[src/rtl/real_sweep_gen.sv]
// real_sweep_gen: clocked fixed-point linear sweep source with valid/ready output.
// Emits start_q, start_q+step_q, ... while the value stays <= stop_q, one sample
// per accepted handshake, then pulses done for one cycle.
// Optional build macro SWEEP_BIDIR_EN: after the top of the ramp the sweep turns
// around and steps back down to start_q before finishing.
//
// Output format: signed OUT_WIDTH-bit value, LSB weight 2**OUT_EXPONENT,
// magnitude limited to out_range. Constants are rounded to this format at
// elaboration and saturated to its range.
//
//   state  | meaning
//   -------+--------------------------------------------------------------
//   IDLE   | waiting for go; out holds the last value emitted
//   RUN    | offering ascending samples, advancing on each handshake
//   RUN_DN | (SWEEP_BIDIR_EN only) offering descending samples
//   DONE   | one-cycle done pulse, then back to IDLE

module real_sweep_gen #(
    parameter real start_val    = 0.0,
    parameter real stop_val     = 1.0,
    parameter real step_val     = 0.1,
    parameter int  IDX_WIDTH    = 16,
    parameter real out_range    = 10.0,
    parameter int  OUT_WIDTH    = 16,
    parameter int  OUT_EXPONENT = -10
) (
    input  logic                        clk,
    input  logic                        rst,
    input  logic                        go,
    output logic signed [OUT_WIDTH-1:0] out,
    output logic                        out_valid,
    input  logic                        out_ready,
    output logic [IDX_WIDTH-1:0]        idx,
    output logic                        busy,
    output logic                        done
);

    localparam real    LSB_SCALE = 2.0 ** (-OUT_EXPONENT);
    localparam longint FMT_MAX   = (longint'(1) <<< (OUT_WIDTH - 1)) - 1;
    // Largest magnitude the format can carry: the declared range, capped by the word width.
    localparam real    LIMIT_R   = (out_range * LSB_SCALE < real'(FMT_MAX)) ?
                                   out_range * LSB_SCALE : real'(FMT_MAX);

    // Round-to-nearest quantization with saturation, evaluated only at elaboration.
    function automatic longint quant(input real v);
        real s;
        s = v * LSB_SCALE;
        if (s > LIMIT_R)
            s = LIMIT_R;
        else if (s < -LIMIT_R)
            s = -LIMIT_R;
        if (s >= 0.0)
            return longint'($rtoi(s + 0.5));
        else
            return -longint'($rtoi(-s + 0.5));
    endfunction

    localparam longint START_L = quant(start_val);
    localparam longint STOP_L  = quant(stop_val);
    localparam longint STEP_L  = quant(step_val);

    localparam logic signed [OUT_WIDTH-1:0] START_Q = OUT_WIDTH'(START_L);

    // One guard bit so start/stop/step sums cannot wrap before the compare.
    localparam logic signed [OUT_WIDTH:0] STEP_X = (OUT_WIDTH + 1)'(STEP_L);
    localparam logic signed [OUT_WIDTH:0] STOP_X = (OUT_WIDTH + 1)'(STOP_L);
`ifdef SWEEP_BIDIR_EN
    localparam logic signed [OUT_WIDTH:0] START_X = (OUT_WIDTH + 1)'(START_L);
`endif

    localparam logic [IDX_WIDTH-1:0] IDX_ONE = {{(IDX_WIDTH - 1){1'b0}}, 1'b1};

    // Elaboration-time sanity checks on the quantized constants.
    if (STEP_L <= 0) begin : g_bad_step
        $error("real_sweep_gen: step_val quantizes to a non-positive step");
    end
    if (STOP_L < START_L) begin : g_bad_order
        $error("real_sweep_gen: stop_val quantizes below start_val");
    end
    if (start_val * LSB_SCALE > LIMIT_R || start_val * LSB_SCALE < -LIMIT_R) begin : g_sat_start
        $warning("real_sweep_gen: start_val outside output range, saturated");
    end
    if (stop_val * LSB_SCALE > LIMIT_R || stop_val * LSB_SCALE < -LIMIT_R) begin : g_sat_stop
        $warning("real_sweep_gen: stop_val outside output range, saturated");
    end

    typedef enum logic [1:0] {
        IDLE   = 2'd0,
        RUN    = 2'd1,
        DONE   = 2'd2
`ifdef SWEEP_BIDIR_EN
        ,
        RUN_DN = 2'd3
`endif
    } state_t;

    state_t state;

    logic signed [OUT_WIDTH:0] out_x;
    logic signed [OUT_WIDTH:0] nxt_up;
`ifdef SWEEP_BIDIR_EN
    logic signed [OUT_WIDTH:0] nxt_dn;
`endif
    logic                      accept;

    // Candidate next values, computed one bit wider than the output.
    always_comb begin
        out_x  = {out[OUT_WIDTH-1], out};
        nxt_up = out_x + STEP_X;
`ifdef SWEEP_BIDIR_EN
        nxt_dn = out_x - STEP_X;
`endif
        accept = out_valid & out_ready;
    end

    // Sweep sequencer; every output is registered here.
    always_ff @(posedge clk) begin
        if (rst) begin
            state     <= IDLE;
            out       <= '0;
            out_valid <= 1'b0;
            idx       <= '0;
            busy      <= 1'b0;
            done      <= 1'b0;
        end else begin
            case (state)
                IDLE: begin
                    done <= 1'b0;
                    if (go) begin
                        out       <= START_Q;
                        idx       <= '0;
                        out_valid <= 1'b1;
                        busy      <= 1'b1;
                        state     <= RUN;
                    end
                end
                RUN: begin
                    if (accept) begin
                        if (nxt_up <= STOP_X) begin
                            out <= nxt_up[OUT_WIDTH-1:0];
                            idx <= idx + IDX_ONE;
`ifdef SWEEP_BIDIR_EN
                        end else if (nxt_dn >= START_X) begin
                            // Turn around without repeating the top sample.
                            out   <= nxt_dn[OUT_WIDTH-1:0];
                            idx   <= idx + IDX_ONE;
                            state <= RUN_DN;
`endif
                        end else begin
                            out_valid <= 1'b0;
                            busy      <= 1'b0;
                            done      <= 1'b1;
                            state     <= DONE;
                        end
                    end
                end
`ifdef SWEEP_BIDIR_EN
                RUN_DN: begin
                    if (accept) begin
                        if (nxt_dn >= START_X) begin
                            out <= nxt_dn[OUT_WIDTH-1:0];
                            idx <= idx + IDX_ONE;
                        end else begin
                            out_valid <= 1'b0;
                            busy      <= 1'b0;
                            done      <= 1'b1;
                            state     <= DONE;
                        end
                    end
                end
`endif
                DONE: begin
                    // go is deliberately not looked at here.
                    done  <= 1'b0;
                    state <= IDLE;
                end
                default: begin
                    out_valid <= 1'b0;
                    busy      <= 1'b0;
                    done      <= 1'b0;
                    state     <= IDLE;
                end
            endcase
        end
    end

endmodule
[config.mk]
export PLATFORM = ihp-sg13g2
export DESIGN_NAME = real_sweep_gen
export DESIGN_NICKNAME = d
export VERILOG_FILES = /design/src/rtl/real_sweep_gen.sv
export SDC_FILE = /design/constraint.sdc
export NUM_CORES = 1
export LEC_CHECK = 0
export BUFFER_PORTS_ARGS = -buffer_cell sg13g2_buf_2
export CAP_MARGIN = 0
export CORE_MARGIN = 24
export CORE_UTILIZATION = 61
export DETAILED_ROUTE_END_ITERATION = 16
export GPL_TIMING_DRIVEN = 0
export PLACE_DENSITY_LB_ADDON = 0.12
export SKIP_CTS_REPAIR_TIMING = 1
export SLEW_MARGIN = 30
export SYNTH_ARGS = -nofsm -noshare
export SYNTH_HDL_FRONTEND = slang
export SYNTH_SLANG_ARGS = --single-unit
[constraint.sdc]
create_clock -name clk -period 2.5 [get_ports clk]
set_input_delay 0.125 -clock clk [delete_from_list [all_inputs] [get_ports clk]]
set_output_delay 0.125 -clock clk [all_outputs]
set_load 0.02 [all_outputs]
==> flow_summary_export.csv, run 1 <==
group,metric,value,unit
cts,worstSkewPairLatency,0.22,ns
synthesis,yosys.area_share.simple,0.292,
synthesis,avgSynthCellArea,14.8,µm²
timing,drv_fanout,0,
cells_and_area,nets,360,
routing,drt_pass1_iterations,4,
die,ios,39,
timing,rsz0062_at_grt,"false",
cells_and_area,num_antenna_cells,0,
timing,finalMaxSlewViolations,0,
grt,grt_pass1_vias,1991,
timing,skew,0.00595,ns
critical_path,path_max_fanout,8,
timing,slew_headroom,0.870,
synthesis,synth_compound_area_frac,0.169,
power_and_ir_drop,p_per_area,233,nW/µm²
cts,clockBufferDepth,2,
routing,post_drt_wl_per_cell,21.4,µm
synthesis,syn_area,3930,µm²
synthesis,seq_area_frac_synth,0.437,
timing,whs,0.0864,ns
power_and_ir_drop,p_leak,109,nW
routing,ant_nets,0,
grt,grt_usage,0.0679,
place,placed_cells,345,
critical_path,endpoint_kind,"register",
routing,wl_metal2,3.94,mm
critical_path,path_class,"register to register",
die,start_util,0.648,
critical_path,worstPathArrival,1.68,ns
routing,wirelength,7.70,mm
die,die_h,128,µm
critical_path,crit_required,2.58,ns
timing,min_period,1.60,ns
timing,worst_slew_pin_slew,0.325,ns
worst_hold_path,hold_class,"input pin to register",
grt,antenna_found_initial,0,
die,design.core.area,6060,µm²
cts,cts_max_level,3,
synthesis,ys_warn_count,1,
synthesis,synth_comb_area_leader,"simple AND/OR/NAND/NOR gates",
timing,fin_crit_sh,0.641,
routing,vias_per_cell,5.81,
power_and_ir_drop,vdd_drop_max,3.00,mV
cts,clkTransAtPathRegs,0.04,ns
routing,drc,0,
run,maxCapViolCount,0,
die,die_area,16400,µm²
place,portBuffers,37,
grt,grt_pass1_wl,12.5,mm
cells_and_area,drive_gt1_frac,0.164,
synthesis,ys_top_cells_by_count,"35 x dfrbpq_1, 35 x o21ai_1, 24 x inv_1, 21 x and2_1, 18 x a21oi_1",
routing,dr_wl_metal4,351,µm
synthesis,muxShareOfSynthArea,0.0231,
cts,cts_buffers,9,
synthesis,synth_top_area_cell,"dfrbpq_1",
synthesis,synthFlopType,"dfrbpq_1",
synthesis,synth_xor_area_frac,0.00370,
synthesis,synth_cell_type_count,32,
cells_and_area,nFillCells,269,
cts,clock_sinks,35,
place,dpl.hpwl,6.02,mm
die,fp-row-count,20,
routing,metal3_length,3.39,mm
run_status,status,"completed",
synthesis,yosys.area.top_type_share,0.437,
cts,cts_root_buffer,"buf_4",
synthesis,synth_area_leaders,"dfrbpq_1 44%, o21ai_1 8.1%, and2_1 4.9%",
routing,vias,2085,
die,die_x,128,µm
place,gp_congestion,0.478,
grt,grt_max_degree,9,
grt,grt_remaining_overflow,0,
cts,cts_tree,"built",
timing,max_freq,0.624,GHz
die,nWellTaps,0,
cells_and_area,area_growth,20.3,%
timing,finalSetupViolations,0,
timing,setup_tns,0,ns
synthesis,synth-seq-cells,35,
synthesis,postSynthCellCount,266,
critical_path,worst_setup_path_start_kind,"register",
routing,drt_first_iter_violations,175,
cells_and_area,final_cell_count_no_fill,359,
timing,finalHoldViolations,0,
==> routing by layer <==
layer	track usage	part of all wire
Metal5	0	0.0017
Metal2	0.179	0.51
Metal4	0	0.046
Metal3	0.102	0.44
==> flip-flops by register name (all words and copies together) (netlist names) <==
name and cells:
idx 16, busy 1, done 1, out 15
state 2
==> through the flow <==
step / setup WS (ns) / instance area (µm²) / utilization / total power, W
detailed placement: 0.885 / 4570 / 0.754 / 0.000832
CTS: 0.864 / 4720 / 0.780 / 0.00111
floorplan: 1.23 / 4170 / - / 0.000814
finish: 0.897 / 4720 / 0.780 / 0.00110
global route: 0.746 / 4720 / 0.780 / 0.00113
global placement: 1.09 / 4510 / 0.744 / 0.000829
==> critical path: stages (launching register included) <==
cell      delay (ns)
dfrbpq_1        0.24
or2_1           0.12
buf_8           0.08
nand4_1         0.14
a221oi_1        0.17
buf_2           0.15
o21ai_1         0.08
buf_4           0.11
buf_8           0.08
buf_1           0.15
o21ai_1         0.14
==> logic make-up (layout without fill, tap and decap cells) <==
kind of cell    count (synthesis)  in the layout
simple gates                  118            118
compound gates                 67             67
buf+inv                        38             97
flops                          35             35
mux                             5              5
other cells                     2             36
xor+xnor                        1              1
==> cells in the final DEF (no fill, tap or decap), types with 3 or more instances in the layout <==
cell	instances
or4_1	4
a221oi_1	7
o21ai_1	35
a22oi_1	4
nand3_1	10
nand3b_1	7
and2_1	21
nor2b_1	3
dfrbpq_1	35
a21o_1	3
nand2_1	17
tiehi	35
buf_1	13
or2_1	5
nand4_1	8
mux2_1	5
buf_4	10
buf_2	43
inv_1	29
nor2_1	17
a21oi_1	18
nor3_1	9
nor4_1	5
==> final timing paths <==
| check | start | to | slack [ns] | cells past startpoint |
|---|---|---|---|---|
| min reg2reg | done | done | 0.29 | 2 |
| max | out[2] | out[3] | 0.90 | 10 |
| min | rst | busy | 0.09 | 2 |
| max reg2reg | out[2] | out[3] | 0.90 | 10 |
==> power by group <==
part	internal (W)	total [W]	switching, W
clock network	0.000138	0.000276	0.000138
registers	0.000762	0.000765	0.00000342
logic	0.0000203	0.0000589	0.0000386
==> cell type report <==
class                           count  area (µm²)  area share
Inverter                           24         131      0.0276
Timing Repair Buffer               45         394      0.0833
Tie cell                           36         261      0.0553
Clock buffer                        9         131      0.0276
Clock inverter                      5        27.2     0.00576
Sequential cell                    35        1710       0.363
Multi-Input combinational cell    191        1910       0.405
Buffer                             14         152      0.0323
Note: power is estimated with default switching activity, not from simulation.
==> run 2: changes to the inputs <==
--- a/config.mk
+++ b/config.mk
@@ -8,7 +8,7 @@
 export BUFFER_PORTS_ARGS = -buffer_cell sg13g2_buf_2
 export CAP_MARGIN = 0
 export CORE_MARGIN = 24
-export CORE_UTILIZATION = 61
+export CORE_UTILIZATION = 51
 export DETAILED_ROUTE_END_ITERATION = 16
 export GPL_TIMING_DRIVEN = 0
 export PLACE_DENSITY_LB_ADDON = 0.12
==> constraint.sdc (replaced) <==
create_clock -name clk -period 1.4 [get_ports clk]
set_input_delay 0.07 -clock clk [delete_from_list [all_inputs] [get_ports clk]]
set_output_delay 0.07 -clock clk [all_outputs]
set_load 0.02 [all_outputs]
==> run 2 against run 1 <==
Compared with the run above: sequential share of layout area down 1.8 points; power up 79%; sequential power up 79%; global-route usage down 0.93 points; clock power up 76%; routed wire length up 2.9%; count of clock-buffer cells in the layout unchanged; critical path depth unchanged.
==> flow_summary_export.csv, run 2 (synthesis results as in run 1) <==
group,metric,value,unit
timing,worst_slack,0.0575,ns
cells_and_area,final_common_cell,"buf_2",
critical_path,endpoint_kind,"register",
timing,min_period,1.34,ns
cells_and_area,top_regs,"idx x16, out x15, state x2",
cts,clkTransAtPathRegs,0.04,ns
timing,rsz0062_at_grt,"true",
cells_and_area,drive_gt1_frac,0.191,
timing,finalHoldViolations,0,
routing,vias,2098,
routing,ant_nets,0,
timing,skew,0.00649,ns
timing,drv_fanout,0,
cts,worstSkewPairLatency,0.22,ns
timing,whs,0.0336,ns
critical_path,path_class,"register to register",
routing,drt_first_iter_violations,99,
die,die_x,136,µm
critical_path,worst_setup_path_start_kind,"register",
timing,slew_headroom,0.902,
cts,clockBufferDepth,2,
critical_path,r2r.worst_path.cells,10,
power_and_ir_drop,combPwrFrac,0.061,
routing,wl_metal2,4.07,mm
critical_path,reg2reg_slack,0.06,ns
power_and_ir_drop,p_leak,165,nW
grt,grt_remaining_overflow,0,
routing,drt_pass1_iterations,4,
timing,finalMaxSlewViolations,0,
cells_and_area,nets,384,
worst_hold_path,min_to,"busy",
power_and_ir_drop,vdd_drop_max,5.14,mV
critical_path,r2r_end,"out[3]",
routing,dr_wl_metal4,333,µm
grt,grt_pass1_wl,12.1,mm
worst_hold_path,min_from,"rst",
routing,vias_per_cell,5.48,
critical_path,path_max_fanout,8,
cells_and_area,final_cell_area,4990,µm²
run_status,status,"completed",
routing,wirelength,7.93,mm
die,fp-row-count,22,
cells_and_area,num_antenna_cells,0,
power_and_ir_drop,power_frac_clock,0.246,
cells_and_area,area_growth,27.1,%
die,die_h,136,µm
power_and_ir_drop,intPower,0.00166,W
cts,clock_sinks,35,
power_and_ir_drop,p_sw_frac,0.161,
grt,grt_max_degree,9,
worst_hold_path,whs_path_depth,2,
run,maxCapViolCount,0,
power_and_ir_drop,p_per_area,396,nW/µm²
power_and_ir_drop,p_seq_frac,0.692,
timing,fin_crit_sh,0.959,
place,portBuffers,37,
critical_path,worstPathArrival,1.43,ns
place,placed_area,4570,µm²
cells_and_area,nFillCells,380,
grt,grt_pass1_vias,2054,
critical_path,r2r_start,"out[2]",
critical_path,crit_required,1.49,ns
worst_hold_path,hold_class,"input pin to register",
place,place_ws,-0.176,ns
power_and_ir_drop,fin_total_pwr,0.00197,W
routing,metal3_length,3.53,mm
timing,worst_slew_pin_slew,0.247,ns
die,design.core.area,7260,µm²
place,dpl.hpwl,5.92,mm
power_and_ir_drop,switchingPower,0.000318,W
cells_and_area,largest_register,"idx",
die,ios,39,
cells_and_area,largest_register_ffs,16,
die,die_area,18400,µm²
routing,post_drt_wl_per_cell,20.7,µm
place,gp_congestion,0.481,
cells_and_area,final_cell_mix,"46 x buf_2, 35 x o21ai_1, 35 x tiehi",
cts,cts_tree,"built",
cts,cts_buffers,9,
cts,cts_max_level,3,
timing,finalSetupViolations,0,
routing,drc,0,
grt,grt_usage,0.0586,
die,nWellTaps,0,
die,start_util,0.540,
cells_and_area,fin_util,0.687,
cts,cts_root_buffer,"buf_4",
critical_path,critPathLaunch,"out[2]",
timing,max_freq,0.745,GHz
grt,antenna_found_initial,0,
-- run 2: changes by cell type in the layout (fill, tap and decap cells not counted), sizes merged --
cell and delta:
buf +24
-- run 2: how the worst max path moves through the flow --
stage | endpoint | slack (ns) | cells past startpoint
floorplan | out[10] | 0.13 | 9
global placement | idx[15] | 0.02 | 5
finish | out[3] | 0.06 | 10
CTS | out[4] | -0.20 | 10
detailed placement | out[3] | -0.18 | 10
global route | out[3] | -0.02 | 10
-- run 2: metal layers --
metal	track usage	share of wire	up-vias
Metal5	0	0	-
Metal4	0	0.042	0
Metal3	0.0966	0.44	54
Metal2	0.143	0.51	888
Metal1	-	-	1156
-- run 2: worst max-delay path: stages, from the launching register on --
cell      delay [ns]
dfrbpq_2        0.21
or2_1           0.10
buf_8           0.08
nand4_1         0.13
a221oi_1        0.17
buf_2           0.12
o21ai_1         0.06
buf_4           0.10
buf_8           0.08
buf_16          0.07
o21ai_1         0.09
-- run 2: through the flow --
step / cells / setup TNS, ns
after floorplan: 300 / 0
after global placement: 337 / 0
after detailed placement: 345 / -1.85
after CTS: 359 / -2.29
after global routing: 383 / -0.0674
final: 383 / 0
-- run 2: power groups by stage --
stage | registers (W) | logic [W] | clock network, W
detailed placement | 0.00138 | 0.000103 | 0
global placement | 0.00138 | 0.0000990 | 0
floorplan | 0.00139 | 0.0000681 | 0
finish | 0.00137 | 0.000121 | 0.000486
global route | 0.00137 | 0.000134 | 0.000542
CTS | 0.00137 | 0.000104 | 0.000506
-- run 2: area by class of cell --
class                           count  area [µm²]  share of cell area
Buffer                             14         152              0.0305
Inverter                           24         131              0.0262
Clock buffer                        9         131              0.0262
Tie cell                           36         261              0.0524
Multi-Input combinational cell    191        1930               0.388
Timing Repair Buffer               69         633               0.127
Clock inverter                      5        27.2             0.00545
Sequential cell                    35        1720               0.345
==> run 3: changes to the inputs <==
==> constraint.sdc (replaced) <==
create_clock -name clk -period 1.15 [get_ports clk]
set_input_delay 0.0575 -clock clk [delete_from_list [all_inputs] [get_ports clk]]
set_output_delay 0.0575 -clock clk [all_outputs]
set_load 0.02 [all_outputs]
==> run 3 against run 2 <==
Compared with the run above: the run now ends with setup timing unresolved; sequential power increased by 22%; maximum frequency decreased by 2.5%; final cell count increased by 2.1%; power increased by 25%; register-to-register slack got worse by 0.28 ns; combinational power increased by 35%; setup slack got worse by 0.28 ns; non-clock buffer count increased by 6; clock power increased by 32%; sequential share of layout area decreased by 1.4 points; hold slack got worse by 0.015 ns; largest power group unchanged.
==> flow_summary_export.csv, run 3 (synthesis results as in run 1) <==
group,metric,value,unit
critical_path,critPathTopFamily,"buffers and inverters",
worst_hold_path,hold_class,"input pin to register",
cells_and_area,seqCellArea,1740,µm²
timing,fin_crit_sh,1.20,
cts,cts_tree,"built",
cells_and_area,num_antenna_cells,0,
critical_path,worst_setup_path_start_kind,"register",
die,die_x,136,µm
timing,min_period,1.38,ns
cts,cts_buffers,9,
routing,ant_nets,0,
grt,antenna_found_initial,0,
cells_and_area,final_cell_area,5260,µm²
run_status,status,"finished with violations",
routing,drt_pass1_iterations,4,
grt,grt_max_degree,9,
timing,slew_headroom,0.902,
cells_and_area,final_cell_mix,"45 x buf_2, 35 x o21ai_1, 35 x tiehi",
routing,drt_first_iter_violations,166,
critical_path,crit_chain,"or2_1, buf_8, nand4_1, a221oi_1, buf_2, o21ai_1, buf_4, buf_1, o21ai_1",
timing,skew,0.00838,ns
place,placed_area,4600,µm²
timing,drv_fanout,0,
timing,rsz0062_at_grt,"true",
place,placed_cells,345,
grt,grt_pass1_vias,2077,
run,maxCapViolCount,0,
cells_and_area,multiInputGateArea,1980,µm²
timing,finalMaxSlewViolations,0,
place,portBuffers,37,
cts,cts_root_buffer,"buf_4",
die,ios,39,
die,die_area,18400,µm²
cells_and_area,nFillCells,364,
timing,finalHoldViolations,0,
critical_path,worstPathArrival,1.47,ns
timing,worst_slew_pin_slew,0.246,ns
timing,max_freq,0.726,GHz
cts,clkTransAtPathRegs,0.04,ns
cells_and_area,final_common_cell,"buf_2",
power_and_ir_drop,p_per_area,469,nW/µm²
die,die_h,136,µm
critical_path,path_max_fanout,5,
critical_path,critPathMaxStageDelay,0.21,ns
cts,clock_sinks,35,
cts,cts_max_level,3,
routing,post_drt_wl_per_cell,22.2,µm
critical_path,cp_slowest_cell,"dfrbpq_2",
critical_path,path_common_cell,"o21ai_1",
place,gp_congestion,0.498,
routing,wirelength,8.67,mm
routing,vias,2235,
routing,drc,0,
grt,grt_remaining_overflow,0,
cells_and_area,area_growth,34.0,%
die,design.core.area,7260,µm²
cells_and_area,final_cell_count_no_fill,391,
critical_path,endpoint_kind,"register",
critical_path,crit_cells,9,
cells_and_area,largest_register_ffs,16,
grt,grt_pass1_wl,12.7,mm
critical_path,r2r.worst_path.cells,9,
cts,clockBufferDepth,2,
critical_path,path_class,"register to register",
cells_and_area,top_regs,"idx x16, out x15, state x2",
cells_and_area,largest_register,"idx",
die,start_util,0.540,
worst_hold_path,whs_path_depth,2,
power_and_ir_drop,p_leak,153,nW
power_and_ir_drop,vdd_drop_max,5.90,mV
grt,grt_usage,0.0619,
timing,worst_slack,-0.227,ns
die,nWellTaps,0,
die,fp-row-count,22,
cells_and_area,nets,390,
timing,whs,0.0190,ns
run_status,violations,"setup timing",
critical_path,crit_required,1.24,ns
place,dpl.hpwl,6.12,mm
critical_path,critPathBufInv,4,
critical_path,reg2reg_slack,-0.23,ns
routing,vias_per_cell,5.72,
cells_and_area,drive_gt1_frac,0.251,
cts,worstSkewPairLatency,0.23,ns
timing,finalSetupViolations,31,
-- run 3: cell types whose count changed in the layout (fill, tap and decap cells not counted), moves of 2 or more --
cell      before  now
a21oi_1       18   14
a21oi_2        0    4
buf_1         30   34
buf_16         1    3
buf_4         13   11
buf_8          2    7
dfrbpq_1      32   20
dfrbpq_2       3   15
nor3_1         9    6
nor3_2         2    5
-- run 3: stage by stage --
step	total power [W]	utilization	TNS, ns	setup WS [ns]
6_report	0.00247	0.724	-5.05	-0.227
5_1_grt	0.00256	0.724	-7.88	-0.329
4_1_cts	0.00245	0.657	-8.45	-0.405
3_5_place_dp	0.00181	0.633	-7.81	-0.382
3_3_place_gp	0.00181	0.625	-4.32	-0.203
2_1_floorplan	0.00177	-	-0.551	-0.0528
-- run 3: routing by layer --
layer | vias to the layer above | wire length (µm) | part of all wire | track usage
Metal4 | 0 | 337 | 0.039 | 0
Metal2 | 1008 | 4450 | 0.51 | 0.152
Metal1 | 1171 | - | - | -
Metal3 | 56 | 3890 | 0.45 | 0.101
Metal5 | - | 0 | 0 | 0
-- run 3: worst paths after layout --
kind | startpoint | end
setup reg to reg | out[2] | idx[8]
setup / recovery | out[2] | idx[8]
hold / removal | rst | busy
hold reg to reg | done | done
-- run 3: layout make-up --
type	instances	share of cell area
clock inverters	5	0.00517
flip-flops and latches	35	0.331
multi-input cells	191	0.377
tie cells	36	0.0497
inverters	24	0.0248
clock buffers	11	0.0276
plain buffers	12	0.0314
repair buffers	77	0.153
-- run 3: worst reg2reg max path, stage delays in order (launching register included) --
cell and delay, ns:
dfrbpq_2 0.21, or2_1 0.09, buf_8 0.07, nand4_1 0.14, a221oi_1 0.17, buf_2 0.14, o21ai_1 0.07, buf_4 0.09
buf_1 0.12, o21ai_1 0.13
-- run 3: where the power goes --
| group | total [W] | switching (W) | internal [W] |
|---|---|---|---|
| clock | 0.000641 | 0.000322 | 0.000319 |
| combinational | 0.000163 | 0.0000939 | 0.0000688 |
| sequential | 0.00167 | 0.00000774 | 0.00166 |
